`src/rtl/de1soc_io_pkg.sv`:
```
// ---------------------------------------------------------------------------
// de1soc_io_pkg
// Shared constants for the DE1-SoC board I/O conditioning blocks.
//   CLK_HZ                  : board system clock (CLOCK_50)
//   DEBOUNCE_MS             : pushbutton settle time
//   DEBOUNCE_CYCLES_DEFAULT : settle time expressed in CLK_HZ cycles
// ---------------------------------------------------------------------------
package de1soc_io_pkg;

  localparam int unsigned CLK_HZ                  = 50_000_000;
  localparam int unsigned DEBOUNCE_MS             = 20;
  localparam int unsigned DEBOUNCE_CYCLES_DEFAULT = (CLK_HZ / 1000) * DEBOUNCE_MS;

endpackage : de1soc_io_pkg

```
`src/rtl/key_debounce.sv`:
```
// ---------------------------------------------------------------------------
// key_debounce
// One pushbutton channel: 2-flop synchronizer on the raw active-low pin,
// consecutive-sample debounce counter and registered press/release pulses.
// Ports:
//   clk, reset   : system clock, synchronous active-high reset
//   key_n        : raw asynchronous pin, active-low
//   key_pressed  : debounced level, 1 = held
//   key_press    : one-cycle pulse in the first cycle key_pressed reads 1
//   key_release  : one-cycle pulse in the first cycle key_pressed reads 0
//   press_next   : combinational "key_press will be 1 next cycle", lets the
//                  parent load data registers in step with key_press
// ---------------------------------------------------------------------------
module key_debounce
  import de1soc_io_pkg::*;
#(
  parameter int unsigned DEBOUNCE_CYCLES = DEBOUNCE_CYCLES_DEFAULT
) (
  input  logic clk,
  input  logic reset,
  input  logic key_n,
  output logic key_pressed,
  output logic key_press,
  output logic key_release,
  output logic press_next
);

  localparam int unsigned        CNT_W   = $clog2(DEBOUNCE_CYCLES);
  localparam logic [CNT_W-1:0]   CNT_MAX = CNT_W'(DEBOUNCE_CYCLES - 1);

  logic [1:0]       sync_q;
  logic             key_sync;
  logic             stable_q, stable_d;
  logic [CNT_W-1:0] cnt_q, cnt_d;
  logic             press_q, press_d;
  logic             release_q, release_d;

  // sync_q[1] is the metastability-safe stage; invert to active-high.
  assign key_sync = ~sync_q[1];

  always_comb begin
    // NOTE: every always_comb output gets a default first so no path leaves
    // it unassigned, which would otherwise infer a latch.
    stable_d = stable_q;
    cnt_d    = cnt_q;
    if (key_sync == stable_q) begin
      // Any sample agreeing with the accepted level restarts the count.
      cnt_d = '0;
    end else if (cnt_q == CNT_MAX) begin
      // Counter never passes CNT_MAX: it resets here instead of wrapping.
      stable_d = ~stable_q;
      cnt_d    = '0;
    end else begin
      cnt_d = cnt_q + 1'b1;
    end
    press_d   =  stable_d & ~stable_q;
    release_d = ~stable_d &  stable_q;
  end

  always_ff @(posedge clk) begin
    // NOTE: sequential state uses non-blocking assignments so every flop
    // samples pre-edge values, regardless of statement order.
    if (reset) begin
      sync_q    <= 2'b11;   // released pin level
      stable_q  <= 1'b0;
      cnt_q     <= '0;
      press_q   <= 1'b0;
      release_q <= 1'b0;
    end else begin
      sync_q    <= {sync_q[0], key_n};
      stable_q  <= stable_d;
      cnt_q     <= cnt_d;
      press_q   <= press_d;
      release_q <= release_d;
    end
  end

  assign key_pressed = stable_q;
  assign key_press   = press_q;
  assign key_release = release_q;
  // Gated by reset so the parent never sees a load request during reset.
  assign press_next  = press_d & ~reset;

endmodule : key_debounce

```
`src/rtl/de1soc_key_input.sv`:
```
// ---------------------------------------------------------------------------
// de1soc_key_input
// DE1-SoC pushbutton and slider-switch input conditioner. Each KEY pin gets
// its own debounce channel; the synchronized SW value is captured on every
// debounced KEY[0] press.
// Ports:
//   clk, reset   : 50 MHz system clock, synchronous active-high reset
//   key_n        : raw KEY pins, asynchronous, active-low
//   sw           : raw SW pins, asynchronous
//   key_pressed  : debounced levels, 1 = held
//   key_press    : one-cycle pulse per debounced press
//   key_release  : one-cycle pulse per debounced release
//   sw_value     : SW value captured on the KEY[0] press
//   sw_valid     : one-cycle pulse in the cycle sw_value updates
// ---------------------------------------------------------------------------
module de1soc_key_input
  import de1soc_io_pkg::*;
#(
  parameter int unsigned NUM_KEYS        = 4,
  parameter int unsigned NUM_SW          = 10,
  parameter int unsigned DEBOUNCE_CYCLES = DEBOUNCE_CYCLES_DEFAULT
) (
  input  logic                clk,
  input  logic                reset,
  input  logic [NUM_KEYS-1:0] key_n,
  input  logic [NUM_SW-1:0]   sw,
  output logic [NUM_KEYS-1:0] key_pressed,
  output logic [NUM_KEYS-1:0] key_press,
  output logic [NUM_KEYS-1:0] key_release,
  output logic [NUM_SW-1:0]   sw_value,
  output logic                sw_valid
);

  // Keys whose press captures SW; only KEY[0] does.
  localparam logic [NUM_KEYS-1:0] SW_LOAD_KEYS = NUM_KEYS'(1);

  logic [NUM_KEYS-1:0] press_next;
  logic                sw_load;
  logic [NUM_SW-1:0]   sw_meta_q, sw_sync_q;
  logic [NUM_SW-1:0]   sw_value_q, sw_value_d;
  logic                sw_valid_q;

  for (genvar i = 0; i < NUM_KEYS; i++) begin : g_key
    key_debounce #(
      .DEBOUNCE_CYCLES (DEBOUNCE_CYCLES)
    ) u_key_debounce (
      .clk         (clk),
      .reset       (reset),
      .key_n       (key_n[i]),
      .key_pressed (key_pressed[i]),
      .key_press   (key_press[i]),
      .key_release (key_release[i]),
      .press_next  (press_next[i])
    );
  end

  // Load on the same edge that raises key_press[0], so sw_value and
  // sw_valid change in the cycle the press pulse is visible.
  assign sw_load    = |(press_next & SW_LOAD_KEYS);
  assign sw_value_d = sw_load ? sw_sync_q : sw_value_q;

  always_ff @(posedge clk) begin
    if (reset) begin
      sw_meta_q  <= '0;
      sw_sync_q  <= '0;
      sw_value_q <= '0;
      sw_valid_q <= 1'b0;
    end else begin
      sw_meta_q  <= sw;
      sw_sync_q  <= sw_meta_q;
      sw_value_q <= sw_value_d;
      sw_valid_q <= sw_load;
    end
  end

  assign sw_value = sw_value_q;
  assign sw_valid = sw_valid_q;

endmodule : de1soc_key_input

```
`config.mk`:
```
export PLATFORM = asap7
export DESIGN_NAME = de1soc_key_input
export DESIGN_NICKNAME = d
export VERILOG_FILES = /design/src/rtl/de1soc_io_pkg.sv /design/src/rtl/key_debounce.sv /design/src/rtl/de1soc_key_input.sv
export SDC_FILE = /design/constraint.sdc
export NUM_CORES = 1
export LEC_CHECK = 0
export ABC_AREA = 1
export CORE_ASPECT_RATIO = 0.5
export CORE_MARGIN = 1.5
export CORE_UTILIZATION = 40
export CORNER = BC
export DETAILED_ROUTE_END_ITERATION = 10
export DONT_BUFFER_PORTS = 1
export HOLD_SLACK_MARGIN = 15.0
export PLACE_DENSITY = 0.64
export SYNTH_ARGS = -nofsm -noshare
export SYNTH_HDL_FRONTEND = slang
export SYNTH_SLANG_ARGS = --single-unit
```
`constraint.sdc`:
```
# times in ps, capacitances in fF
create_clock -name clk -period 600 [get_ports clk]
set_clock_uncertainty 20 [all_clocks]
set_input_delay 30 -clock clk [delete_from_list [all_inputs] [get_ports clk]]
set_output_delay 30 -clock clk [all_outputs]
set_load 3 [all_outputs]
```
==> qor.txt, run 1 <==
=================================================================================
Run status .........................................................    completed
Worst-Skew Late Latency ............................................        62 ps
WL per Instance ....................................................      1.52 um
Worst-case headroom to the max-slew limit ..........................        0.622
All-Layer GR Usage .................................................       0.0530
Gates resized, CTS repair ..........................................            0
Combinational group share of total power ...........................        0.033
Final nets .........................................................          819
Fin Setup TNS ......................................................         0 ps
Sw frac ............................................................        0.201
Number of global-route vias before repair ..........................         5197
Pin count of the biggest net entering global routing ...............           29
Wire length of the first global-routing pass .......................      2280 um
Time the final worst path needs with I/O delays and setup ..........       259 ps
Netlist area before placement ......................................   90.1 sq um
Buffer type at the clock tree root ................................. BUFx4_ASAP7_75t_R
VDD IR-drop max ....................................................      2570 uV
Count of different cell masters after synthesis ....................           26
Filler Cells Inserted ..............................................         1050
Synthesis-to-finish area growth ....................................        15.8%
Period utilization .................................................        0.432
Share of layout cells above drive strength 1 .......................        0.285
Required time of the critical path .................................       632 ps
Initial core utilization ...........................................        0.415
Vias per inst ......................................................         6.09
First DRT Iteration DRCs ...........................................           91
Register area ......................................................   38.2 sq um
Class of the tightest hold or removal check ........................    in -> reg
Area taken by multi-input logic gates ..............................   45.0 sq um
Worst Setup End Kind ...............................................     register
Timing-limited maximum frequency ...................................     3860 MHz
Gate count of the mapped netlist ...................................          702
Drt first pass iters ...............................................            4
Kind of critical path ..............................................   reg -> reg
Site row count .....................................................           38
Setup-failing EPs final ............................................            0
Final wirelength ...................................................      1350 um
Final Slew Violations ..............................................            0
Final number of hold-violating endpoints ...........................            0
Antenna diode instance count .......................................            0
Area of the core ...................................................    217 sq um
Slew at the pin with the worst max-slew slack ......................       121 ps
Flop and latch count out of synthesis ..............................          131
Level count of the clock H-tree ....................................            4
Highest net fanout along the worst path ............................           20
Power density of the placed cells .................................. 7560 nW/um^2
Number of max-capacitance violations reported ......................            0
Number of top-level pins ...........................................           39
Number of routed nets with antenna violations ......................            0
Register area share after synthesis ................................        0.424
Via count ..........................................................         5428
TritonCTS clock tree ...............................................        built
Number of I/O port buffers .........................................            0
RSZ-0062 raised after global routing ...............................           no
Maximum buffer depth of the clock tree .............................            2
Area of the die ....................................................    330 sq um
Synth warn .........................................................            1
Half-perimeter wire length of the detailed placement result ........       935 um
Register clock-pin slew on the reported worst setup and hold paths .        13 ps
Data arrival time of the worst path ................................       291 ps
Clock Sinks ........................................................          131
GP Congestion ......................................................        0.526
Switching power ....................................................     0.159 mW
Die width ..........................................................      24.2 um
Static leakage .....................................................      63.7 nW
Sequential share of power ..........................................        0.424
Worst setup SP type ................................................     register
Syn Nets ...........................................................          718
Total clock buffers created by CTS .................................           17
Average footprint of a synthesized cell ............................  0.128 sq um
Total design power .................................................     0.789 mW
DRC viols ..........................................................            0
Leftover overflow at the end of global routing .....................            0
Die Ht .............................................................      13.6 um
Internal Power .....................................................     0.630 mW
Clock share of power ...............................................        0.543
=================================================================================
==> cell type report <==
type,instances,share of cell area
sequential,131,0.366
clock buffer,25,0.0558
tap,76,0.0212
clock inverter,6,0.00517
timing repair buffer,105,0.0734
inverter,111,0.0468
multi-input combinational,437,0.431
==> cell usage after synthesis <==
| cell type | number | share of area |
|---|---|---|
| AND2x2_ASAP7_75t_R | 50 | 0.049 |
| AND3x1_ASAP7_75t_R | 52 | 0.051 |
| AND3x2_ASAP7_75t_R | 1 | 0.0011 |
| AND3x4_ASAP7_75t_R | 7 | 0.016 |
| AND4x1_ASAP7_75t_R | 10 | 0.011 |
| AO21x1_ASAP7_75t_R | 9 | 0.0087 |
| AOI21x1_ASAP7_75t_R | 21 | 0.027 |
| BUFx2_ASAP7_75t_R | 18 | 0.015 |
| BUFx3_ASAP7_75t_R | 1 | 0.00097 |
| BUFx6f_ASAP7_75t_R | 4 | 0.0065 |
| DFFHQNx1_ASAP7_75t_R | 131 | 0.42 |
| INVx1_ASAP7_75t_R | 109 | 0.053 |
| INVx2_ASAP7_75t_R | 2 | 0.0013 |
| NAND2x1_ASAP7_75t_R | 98 | 0.095 |
| NAND2x2_ASAP7_75t_R | 3 | 0.0049 |
| NAND3x1_ASAP7_75t_R | 29 | 0.052 |
| NOR2x1_ASAP7_75t_R | 82 | 0.080 |
| NOR2x2_ASAP7_75t_R | 5 | 0.0081 |
| NOR3x1_ASAP7_75t_R | 16 | 0.028 |
| OA21x2_ASAP7_75t_R | 8 | 0.0091 |
| OAI21x1_ASAP7_75t_R | 20 | 0.026 |
| OR2x2_ASAP7_75t_R | 11 | 0.011 |
| OR3x1_ASAP7_75t_R | 1 | 0.00097 |
| OR4x1_ASAP7_75t_R | 5 | 0.0057 |
| XNOR2x2_ASAP7_75t_R | 1 | 0.0018 |
| XOR2x2_ASAP7_75t_R | 8 | 0.014 |
==> cell families (layout without fill, tap and decap cells) <==
kind of cell	Yosys count	in the layout	share of synthesized area
compound gates	58	58	0.0709
xor+xnor	9	9	0.0160
buf+inv	134	247	0.0763
flops	131	131	0.424
simple gates	370	370	0.413
==> timing repair <==
action / in CTS / in global routing
hold buffers: 105 / 0
hold endpoints to repair: 107 / 0
setup buffers: 0 / 0
==> registers in the layout, summed over array words and instances, names as in the netlist <==
name and count:
g_key.u_key_debounce.key_pressed 4, g_key.u_key_debounce.key_press 4, sw_meta_q 10, sw_valid 1
sw_sync_q 10, sw_value 10, g_key.u_key_debounce.cnt_q 80, g_key.u_key_debounce.sync_q 8
g_key.u_key_debounce.key_release 4
==> cells in the final DEF, fill, tap and decap left out, types with 3 or more instances in the layout <==
master,netlist,final
AND2x2_ASAP7_75t_R,50,50
AND3x1_ASAP7_75t_R,52,52
AND3x4_ASAP7_75t_R,7,7
AND4x1_ASAP7_75t_R,10,10
AO21x1_ASAP7_75t_R,9,9
AOI21x1_ASAP7_75t_R,21,21
BUFx10_ASAP7_75t_R,0,16
BUFx2_ASAP7_75t_R,18,105
BUFx24_ASAP7_75t_R,0,4
DFFHQNx1_ASAP7_75t_R,131,131
INVx1_ASAP7_75t_R,109,109
INVx3_ASAP7_75t_R,0,3
NAND2x1_ASAP7_75t_R,98,98
NAND2x2_ASAP7_75t_R,3,3
NAND3x1_ASAP7_75t_R,29,29
NOR2x1_ASAP7_75t_R,82,82
NOR2x2_ASAP7_75t_R,5,5
NOR3x1_ASAP7_75t_R,16,16
OA21x2_ASAP7_75t_R,8,8
OAI21x1_ASAP7_75t_R,20,20
OR2x2_ASAP7_75t_R,11,11
OR4x1_ASAP7_75t_R,5,5
XOR2x2_ASAP7_75t_R,8,8
==> power by group through the flow <==
stage | logic (mW) | registers [mW] | clock network, mW
CTS | 0.0259 | 0.334 | 0.433
detailed placement | 0.00957 | 0.345 | 0
global route | 0.0275 | 0.334 | 0.444
floorplan | 0.0112 | 0.344 | 0
finish | 0.0262 | 0.334 | 0.428
global placement | 0.00948 | 0.345 | 0
==> worst paths after layout <==
check             cells after the start                               from  slack [ps]                           endpoint
hold reg to reg                       1  g_key[0].u_key_debounce.cnt_q[17]          17  g_key[0].u_key_debounce.cnt_q[17]
setup reg to reg                      7   g_key[0].u_key_debounce.cnt_q[0]         341                        sw_value[6]
setup / recovery                      7   g_key[0].u_key_debounce.cnt_q[0]         341                        sw_value[6]
hold / removal                        6                              reset          16  g_key[2].u_key_debounce.key_press
==> critical path, cell delays in order, from the launching register on <==
cell	delay [ps]
DFFHQNx1_ASAP7_75t_R	44
NOR2x1_ASAP7_75t_R	22
NAND2x2_ASAP7_75t_R	21
NOR2x1_ASAP7_75t_R	23
NAND2x1_ASAP7_75t_R	17
NOR2x1_ASAP7_75t_R	50
AND2x2_ASAP7_75t_R	36
NOR2x1_ASAP7_75t_R	8
==> metrics by stage <==
stage	util	cell area (sq um)	setup slack (ps)	hold slack, ps	std cells
4_1_cts	0.480	104	342	15.4	891
6_report	0.480	104	341	15.9	891
2_1_floorplan	-	90.1	376	10.4	702
3_3_place_gp	0.416	90.3	340	11.3	755
3_5_place_dp	0.416	90.3	336	11.8	755
5_1_grt	0.480	104	329	15.4	891
==> metal layers <==
layer / part of all wire / routed length, um / track usage / vias to the layer above
M6: 0 / 0 / 0 / 0
M2: 0.43 / 586 / 0.115 / 2858
M3: 0.48 / 645 / 0.104 / 136
M1: - / - / - / 2378
M7: 0 / 0 / 0 / -
M5: 0.047 / 63 / 0.0226 / 0
M4: 0.042 / 57 / 0.0173 / 56
Note: power is estimated with default switching activity, not from simulation.
==> run 2, diff against run 1 <==
Settings changed: PLACE_DENSITY 0.64 to 0.66.
Clock period 600 ps to 225 ps, I/O delays scaled along.
==> qor.txt, run 2 (synthesized netlist as in run 1, its figures left out) <==
=====================================================================================
Clock Sinks ............................................................          131   unchanged
Number of I/O port buffers .............................................            0   unchanged
Final core utilization .................................................        0.495   +0.0143
FF-to-FF path depth ....................................................            9   +2
Final hold slack .......................................................      15.2 ps   -0.683 ps
Top register by number of flip-flops ................................... g_key.u_key_debounce.cnt_q
Number of top-level pins ...............................................           39   unchanged
Maximum buffer depth of the clock tree .................................            2   unchanged
Worst-Skew Late Latency ................................................        63 ps   about the same
Most frequent standard cell in the layout excluding fill and tap cells . BUFx2_ASAP7_75t_R
Die Ht .................................................................      13.6 um   unchanged
TritonCTS clock tree ...................................................        built
Via count ..............................................................         5741   +5.8%
Sw frac ................................................................        0.214   +0.0125
Static leakage .........................................................      66.4 nW   +4.3%
Final Slew Violations ..................................................            0   unchanged
Combinational group share of total power ...............................        0.042   +0.009
All-Layer GR Usage .....................................................       0.0575   +0.00449
Reg-to-reg critical path endpoint ...................................... g_key[1].u_key_debounce.cnt_q[12]
VDD IR-drop max ........................................................      7730 uV   +200%
Slew at the pin with the worst max-slew slack ..........................       109 ps   -11.8 ps
Commonest non-fill, non-tap cells in the layout ........................ BUFx2_ASAP7_75t_R, DFFHQNx1_ASAP7_75t_R, INVx1_ASAP7_75t_R, NAND2x1_ASAP7_75t_R, NOR2x1_ASAP7_75t_R
Final number of hold-violating endpoints ...............................            0   unchanged
Vias per inst ..........................................................         6.13   +0.57%
R2R Path Start ......................................................... g_key[1].u_key_debounce.cnt_q[0]
Worst min-delay path startpoint ........................................        reset
Internal Power .........................................................      1.58 mW   +150%
Required time of the critical path .....................................       254 ps   -378 ps
Final nets .............................................................          864   +5.5%
Period utilization .....................................................        0.973
Worst Setup End Kind ...................................................     register
Wire length of the first global-routing pass ...........................      2490 um   +9.5%
Drt first pass iters ...................................................            4   unchanged
Number of global-route vias before repair ..............................         5647   +8.7%
Switching power ........................................................     0.429 mW   +170%
R2R setup slack ........................................................         8 ps   -333 ps
Setup-failing EPs final ................................................            0   unchanged
Fin Setup TNS ..........................................................         0 ps   unchanged
Most used cell along the critical path ................................. BUFx2_ASAP7_75t_R
Pin count of the biggest net entering global routing ...................           25   -14%
WL per Instance ........................................................      1.58 um   +3.9%
Power density of the placed cells ...................................... 18700 nW/um^2   +150%
Highest net fanout along the worst path ................................           24   +20%
Sequential share of power ..............................................        0.444   +0.020
Worst-case headroom to the max-slew limit ..............................        0.659   +0.0369
Share of layout cells above drive strength 1 ...........................        0.324   +0.0394
Time the final worst path needs with I/O delays and setup ..............       219 ps
Kind of critical path ..................................................    in -> reg
Number of flip-flops under the largest register name ...................           80   unchanged
Die width ..............................................................      24.2 um   unchanged
Antenna diode instance count ...........................................            0   unchanged
Class of the tightest hold or removal check ............................    in -> reg
Number of max-capacitance violations reported ..........................            0   unchanged
DRC viols ..............................................................            0   unchanged
Worst setup SP type .................................................... primary input
GP Congestion ..........................................................        0.542   +3.0%
Half-perimeter wire length of the detailed placement result ............       951 um   +1.7%
Run status .............................................................    completed
Cell type of the slowest stage on the worst timing path ................ BUFx2_ASAP7_75t_R
Total clock buffers created by CTS .....................................           17   unchanged
Data arrival time of the worst path ....................................       248 ps   -44 ps
Level count of the clock H-tree ........................................            4   unchanged
Final wirelength .......................................................      1480 um   +9.2%
Buffer type at the clock tree root ..................................... BUFx4_ASAP7_75t_R
Site row count .........................................................           38   unchanged
Timing-limited maximum frequency .......................................     4570 MHz
Cell breakdown of the critical path .................................... BUFx2 > BUFx2 > BUFx2 > BUFx2 > BUFx2 > INVx2 > AND3x1 > NOR2x1 > AOI21x1 > BUFx6f > AND3x1
Sink of the worst hold path ............................................ g_key[3].u_key_debounce.key_pressed
Register clock-pin slew on the reported worst setup and hold paths .....        11 ps   about the same
WL M2 ..................................................................       605 um   +3.2%
First DRT Iteration DRCs ...............................................           72   -21%
Total design power .....................................................      2.01 mW   +150%
Synthesis-to-finish area growth ........................................        19.3%
M3 WL post-DR ..........................................................       741 um   +15%
Design area ............................................................    107 sq um   +3.0%
Area of the core .......................................................    217 sq um   unchanged
Number of routed nets with antenna violations ..........................            0   unchanged
Longest individual stage delay on the worst path .......................        41 ps   -8 ps
DP Area ................................................................   92.0 sq um   +1.9%
Initial core utilization ...............................................        0.415   unchanged
Area of the die ........................................................    330 sq um   unchanged
RSZ-0062 raised after global routing ...................................           no
Length of routed M4 wiring .............................................        66 um   +16%
Clock share of power ...................................................        0.514   -0.029
Hold path depth ........................................................            6   unchanged
Leftover overflow at the end of global routing .........................            0   unchanged
=====================================================================================
run 2: changes by cell type in the layout (fill, tap and decap cells not counted), sizes merged:
cell  delta
BUF     +45
INV      +1
run 2: metal layers:
metal / GRT usage / vias to the layer above / share of wire
M1: - / 2469 / -
M2: 0.118 / 3054 / 0.41
M3: 0.122 / 155 / 0.50
M4: 0.0173 / 63 / 0.045
M5: 0.0215 / 0 / 0.044
M6: 0 / 0 / 0
M7: 0 / - / 0
run 2: how the worst max path moves through the flow:
stage                                     startpoint                                 to
finish                                         reset   g_key[0].u_key_debounce.cnt_q[6]
global route        g_key[0].u_key_debounce.cnt_q[0]                        sw_value[9]
CTS                 g_key[1].u_key_debounce.cnt_q[0]  g_key[1].u_key_debounce.cnt_q[12]
detailed placement  g_key[1].u_key_debounce.cnt_q[0]  g_key[1].u_key_debounce.cnt_q[12]
global placement    g_key[1].u_key_debounce.cnt_q[0]  g_key[1].u_key_debounce.cnt_q[12]
floorplan           g_key[1].u_key_debounce.cnt_q[0]   g_key[1].u_key_debounce.cnt_q[8]
run 2: worst max-delay path, delay by kind of cell:
family / cells / cell delay [ps]
and+or+nand+nor: 3 / 64
buffers and inverters: 7 / 140
AOI/OAI and AO/OA: 1 / 14
run 2: stage by stage:
step | cells | worst slack, ps
floorplan | 702 | 1.23
global placement | 773 | 8.19
detailed placement | 773 | 4.11
CTS | 937 | 4.69
global route | 937 | 0.471
finish | 937 | 6.17
run 2: power groups by stage:
stage | clock network (mW) | registers (mW) | logic [mW]
final | 1.03 | 0.891 | 0.0848
after global routing | 1.07 | 0.891 | 0.0885
after CTS | 1.04 | 0.891 | 0.0824
after detailed placement | 0 | 0.919 | 0.0282
after global placement | 0 | 0.919 | 0.0280
after floorplan | 0 | 0.918 | 0.0299
run 2: cell type report:
type | instances | area (sq um)
Tap cell | 76 | 2.22
Multi-Input combinational cell | 437 | 45.0
Timing Repair Buffer | 150 | 11.4
Inverter | 111 | 4.88
Clock buffer | 25 | 5.06
Clock inverter | 7 | 0.656
Sequential cell | 131 | 38.2
Fill cell | 1013 | 110
run 2: timing repair:
item | in CTS | in global routing
setup buffers | 0 | 1
endpoints found under the hold margin | 131 | 0
resized for setup | 0 | 1
setup endpoints to repair | 0 | 15
hold buffers | 132 | 0
==> run 3, diff against run 2 <==
Settings changed: ABC_AREA 1 to not set, CORE_MARGIN 1.5 to 1.
==> qor.txt, run 3 <==
=====================================================================================
Maximum buffer depth of the clock tree .................................            2   unchanged
Most common cell in the synthesized netlist ............................ DFFHQNx1_ASAP7_75t_R
Worst setup SP type ....................................................     register
Data arrival time of the worst path ....................................       264 ps   +16 ps
Compound-cell area share of the yosys netlist ..........................       0.0492   -0.0217
Antenna diode instance count ...........................................            0   unchanged
Average footprint of a synthesized cell ................................  0.139 sq um   +8.1%
Number of flip-flops under the largest register name ...................           80   unchanged
Final Slew Violations ..................................................            0   unchanged
Internal Power .........................................................      1.61 mW   +2.1%
Fin Setup TNS ..........................................................     -20.3 ps   -20.3 ps
Half-perimeter wire length of the detailed placement result ............       808 um   -15%
Final WS setup .........................................................     -4.89 ps   -11.1 ps
Reg-to-reg critical path endpoint ...................................... g_key[0].u_key_debounce.cnt_q[18]
Vias per inst ..........................................................         6.45   +5.2%
Sw frac ................................................................        0.221   +0.00738
RSZ-0062 raised after global routing ...................................          yes
Top register by number of flip-flops ................................... g_key.u_key_debounce.cnt_q
R2R Path Start ......................................................... g_key[0].u_key_debounce.cnt_q[3]
Time the final worst path needs with I/O delays and setup ..............       230 ps   +11.1 ps
Pin count of the biggest net entering global routing ...................           31   +24%
Final hold slack .......................................................      14.4 ps   -0.886 ps
Level count of the clock H-tree ........................................            4   unchanged
Sequential share of power ..............................................        0.431   -0.013
Die width ..............................................................      21.5 um   -11%
Wire length of the first global-routing pass ...........................      2320 um   -6.7%
Flop and latch count out of synthesis ..................................          131   unchanged
Site row count .........................................................           35   -7.9%
VDD IR-drop max ........................................................      7290 uV   -5.8%
Highest net fanout along the worst path ................................            5   -79%
Most frequent standard cell in the layout excluding fill and tap cells . BUFx2_ASAP7_75t_R
Area of the die ........................................................    254 sq um   -23%
Ys async rst share .....................................................            0   unchanged
Class of the tightest hold or removal check ............................    in -> reg
Number of routed nets with antenna violations ..........................            0   unchanged
TritonCTS clock tree ...................................................        built
Final number of hold-violating endpoints ...............................            0   unchanged
Number of max-capacitance violations reported ..........................            0   unchanged
Count of different cell masters after synthesis ........................           29   +12%
Synthesis-to-finish area growth ........................................        34.1%
FF-to-FF path depth ....................................................            5   -4
Worst setup path endpoint .............................................. g_key[0].u_key_debounce.cnt_q[18]
Worst-Skew Late Latency ................................................        62 ps   about the same
Dominant cell type by area after synthesis ............................. DFFHQNx1_ASAP7_75t_R
Die Ht .................................................................      11.8 um   -13%
Netlist area before placement ..........................................   76.4 sq um   -15%
GP Congestion ..........................................................        0.537   -0.94%
Setup-failing EPs final ................................................            9   +9
Drt first pass iters ...................................................            4   unchanged
Final nets .............................................................          806   -6.7%
Register area share after synthesis ....................................        0.500   +0.0758
Via count ..............................................................         5628   -2.0%
Combinational group share of total power ...............................        0.044   +0.002
WL per Instance ........................................................      1.82 um   +16%
Kind of critical path ..................................................   reg -> reg
Number of top-level pins ...............................................           39   unchanged
Top cells by count, synth .............................................. DFFHQNx1_ASAP7_75t_R, NAND2x1_ASAP7_75t_R, AND3x1_ASAP7_75t_R
Buffer type at the clock tree root ..................................... BUFx4_ASAP7_75t_R
Crit path from ......................................................... g_key[0].u_key_debounce.cnt_q[3]
Most instantiated flip-flop cell in the synthesis netlist .............. DFFHQNx1_ASAP7_75t_R
R2R setup slack ........................................................        -5 ps   -13 ps
Number of I/O port buffers .............................................            0   unchanged
Gate count of the mapped netlist .......................................          551   -22%
Dominant combinational cell family by area after synthesis ............. simple AND/OR/NAND/NOR gates
Clock share of power ...................................................        0.525   +0.011
First DRT Iteration DRCs ...............................................          123   +71%
Share of layout cells above drive strength 1 ...........................        0.474   +0.150
Initial core utilization ...............................................        0.415   about the same
Timing-limited maximum frequency .......................................     4350 MHz   -4.8%
Switching power ........................................................     0.458 mW   +6.6%
All-Layer GR Usage .....................................................       0.0703   +0.0127
Largest cells by area after synthesis .................................. DFFHQNx1_ASAP7_75t_R, NAND2x1_ASAP7_75t_R, AND3x1_ASAP7_75t_R
Syn Nets ...............................................................          567   -21%
Clock Sinks ............................................................          131   unchanged
Number of global-route vias before repair ..............................         5354   -5.2%
Area of the core .......................................................    184 sq um   -15%
Worst Setup End Kind ...................................................     register
Register clock-pin slew on the reported worst setup and hold paths .....        12 ps   about the same
Final wirelength .......................................................      1590 um   +7.7%
Xor and xnor area share after synthesis ................................       0.0378   +0.0218
Failing checks ......................................................... setup timing
Yosys top cell area share ..............................................        0.500   +0.0758
Commonest non-fill, non-tap cells in the layout ........................ BUFx2_ASAP7_75t_R, DFFHQNx1_ASAP7_75t_R, BUFx3_ASAP7_75t_R, NAND2x1_ASAP7_75t_R, AND3x1_ASAP7_75t_R
Adder-Cell Fraction of Synth Area ......................................            0   unchanged
DRC viols ..............................................................            0   unchanged
Synth warn .............................................................            1   unchanged
Total clock buffers created by CTS .....................................           17   unchanged
Leftover overflow at the end of global routing .........................            0   unchanged
Required time of the critical path .....................................       259 ps   +5 ps
Area fraction in and, or, nand and nor cells after synthesis ...........        0.350   -0.0627
Run status ............................................................. finished with violations
Static leakage .........................................................      72.4 nW   +8.9%
Filler Cells Inserted ..................................................          793   -22%
Worst-case headroom to the max-slew limit ..............................        0.838   +0.179
Slew at the pin with the worst max-slew slack ..........................      51.9 ps   -57.4 ps
Power density of the placed cells ...................................... 20200 nW/um^2   +8.0%
Period utilization .....................................................         1.02   +0.0492
=====================================================================================
run 3: layout make-up:
class	count	area, sq um	share of cell area
clock inverter	10	1.17	0.0114
sequential	131	38.2	0.373
timing repair buffer	255	20.1	0.196
inverter	49	2.14	0.0209
clock buffer	22	5.03	0.0491
multi-input combinational	336	33.8	0.330
tap	70	2.04	0.0199
run 3: repair_timing:
action	4_1_cts	5_1_grt
setup buffers	1	13
pin swaps	3	17
resized for setup	0	4
gates cloned	0	1
hold buffers	139	35
setup endpoints to repair	7	34
endpoints found under the hold margin	131	76
run 3: metrics by stage:
stage / instance area [sq um] / cells / utilization / power, mW / setup slack, ps
finish: 102 / 873 / 0.556 / 2.07 / -4.89
global route: 102 / 873 / 0.556 / 2.10 / -9.57
CTS: 98.6 / 825 / 0.535 / 2.05 / -3.79
detailed placement: 82.2 / 653 / 0.446 / 0.945 / -9.06
global placement: 82.2 / 653 / 0.446 / 0.945 / -6.45
floorplan: 76.8 / 551 / - / 0.944 / -19.6
run 3: power by group through the flow:
stage | Clock [mW] | Combinational [mW] | Sequential (mW)
final | 1.09 | 0.0916 | 0.892
after global placement | 0 | 0.0270 | 0.918
after floorplan | 0 | 0.0253 | 0.919
after global routing | 1.12 | 0.0960 | 0.891
after detailed placement | 0 | 0.0272 | 0.918
after CTS | 1.08 | 0.0705 | 0.891
run 3: cells by family (layout without fill, tap and decap cells):
kind of cell | count (synthesis) | in the layout
flops | 131 | 131
simple gates | 286 | 286
xor+xnor | 18 | 18
compound gates | 32 | 32
buf+inv | 84 | 336
run 3: how the worst min path moves through the flow:
stage	from	end	slack, ps	cells after the start
6_report	reset	g_key[1].u_key_debounce.cnt_q[11]	14	8
5_1_grt	reset	g_key[2].u_key_debounce.key_release	15	8
4_1_cts	reset	g_key[1].u_key_debounce.key_release	-53	2
3_5_place_dp	reset	sw_sync_q[7]	-8	1
3_3_place_gp	reset	sw_sync_q[7]	-8	1
2_1_floorplan	sw[0]	sw_meta_q[0]	-7	1
run 3: critical path, stage by stage (launching register included):
cell and delay [ps]:
DFFHQNx1_ASAP7_75t_R 38, OR5x1_ASAP7_75t_R 44, OR4x2_ASAP7_75t_R 38, OR5x1_ASAP7_75t_R 38, XOR2x2_ASAP7_75t_R 29, AND2x4_ASAP7_75t_R 13
run 3: layer usage:
| layer | share of wire | routed length [um] | GRT usage |
|---|---|---|---|
| M7 | 0.0025 | 4 | 0 |
| M6 | 0 | 0 | 0 |
| M5 | 0.047 | 75 | 0.0189 |
| M4 | 0.079 | 125 | 0.0238 |
| M3 | 0.51 | 811 | 0.153 |
| M2 | 0.36 | 574 | 0.145 |
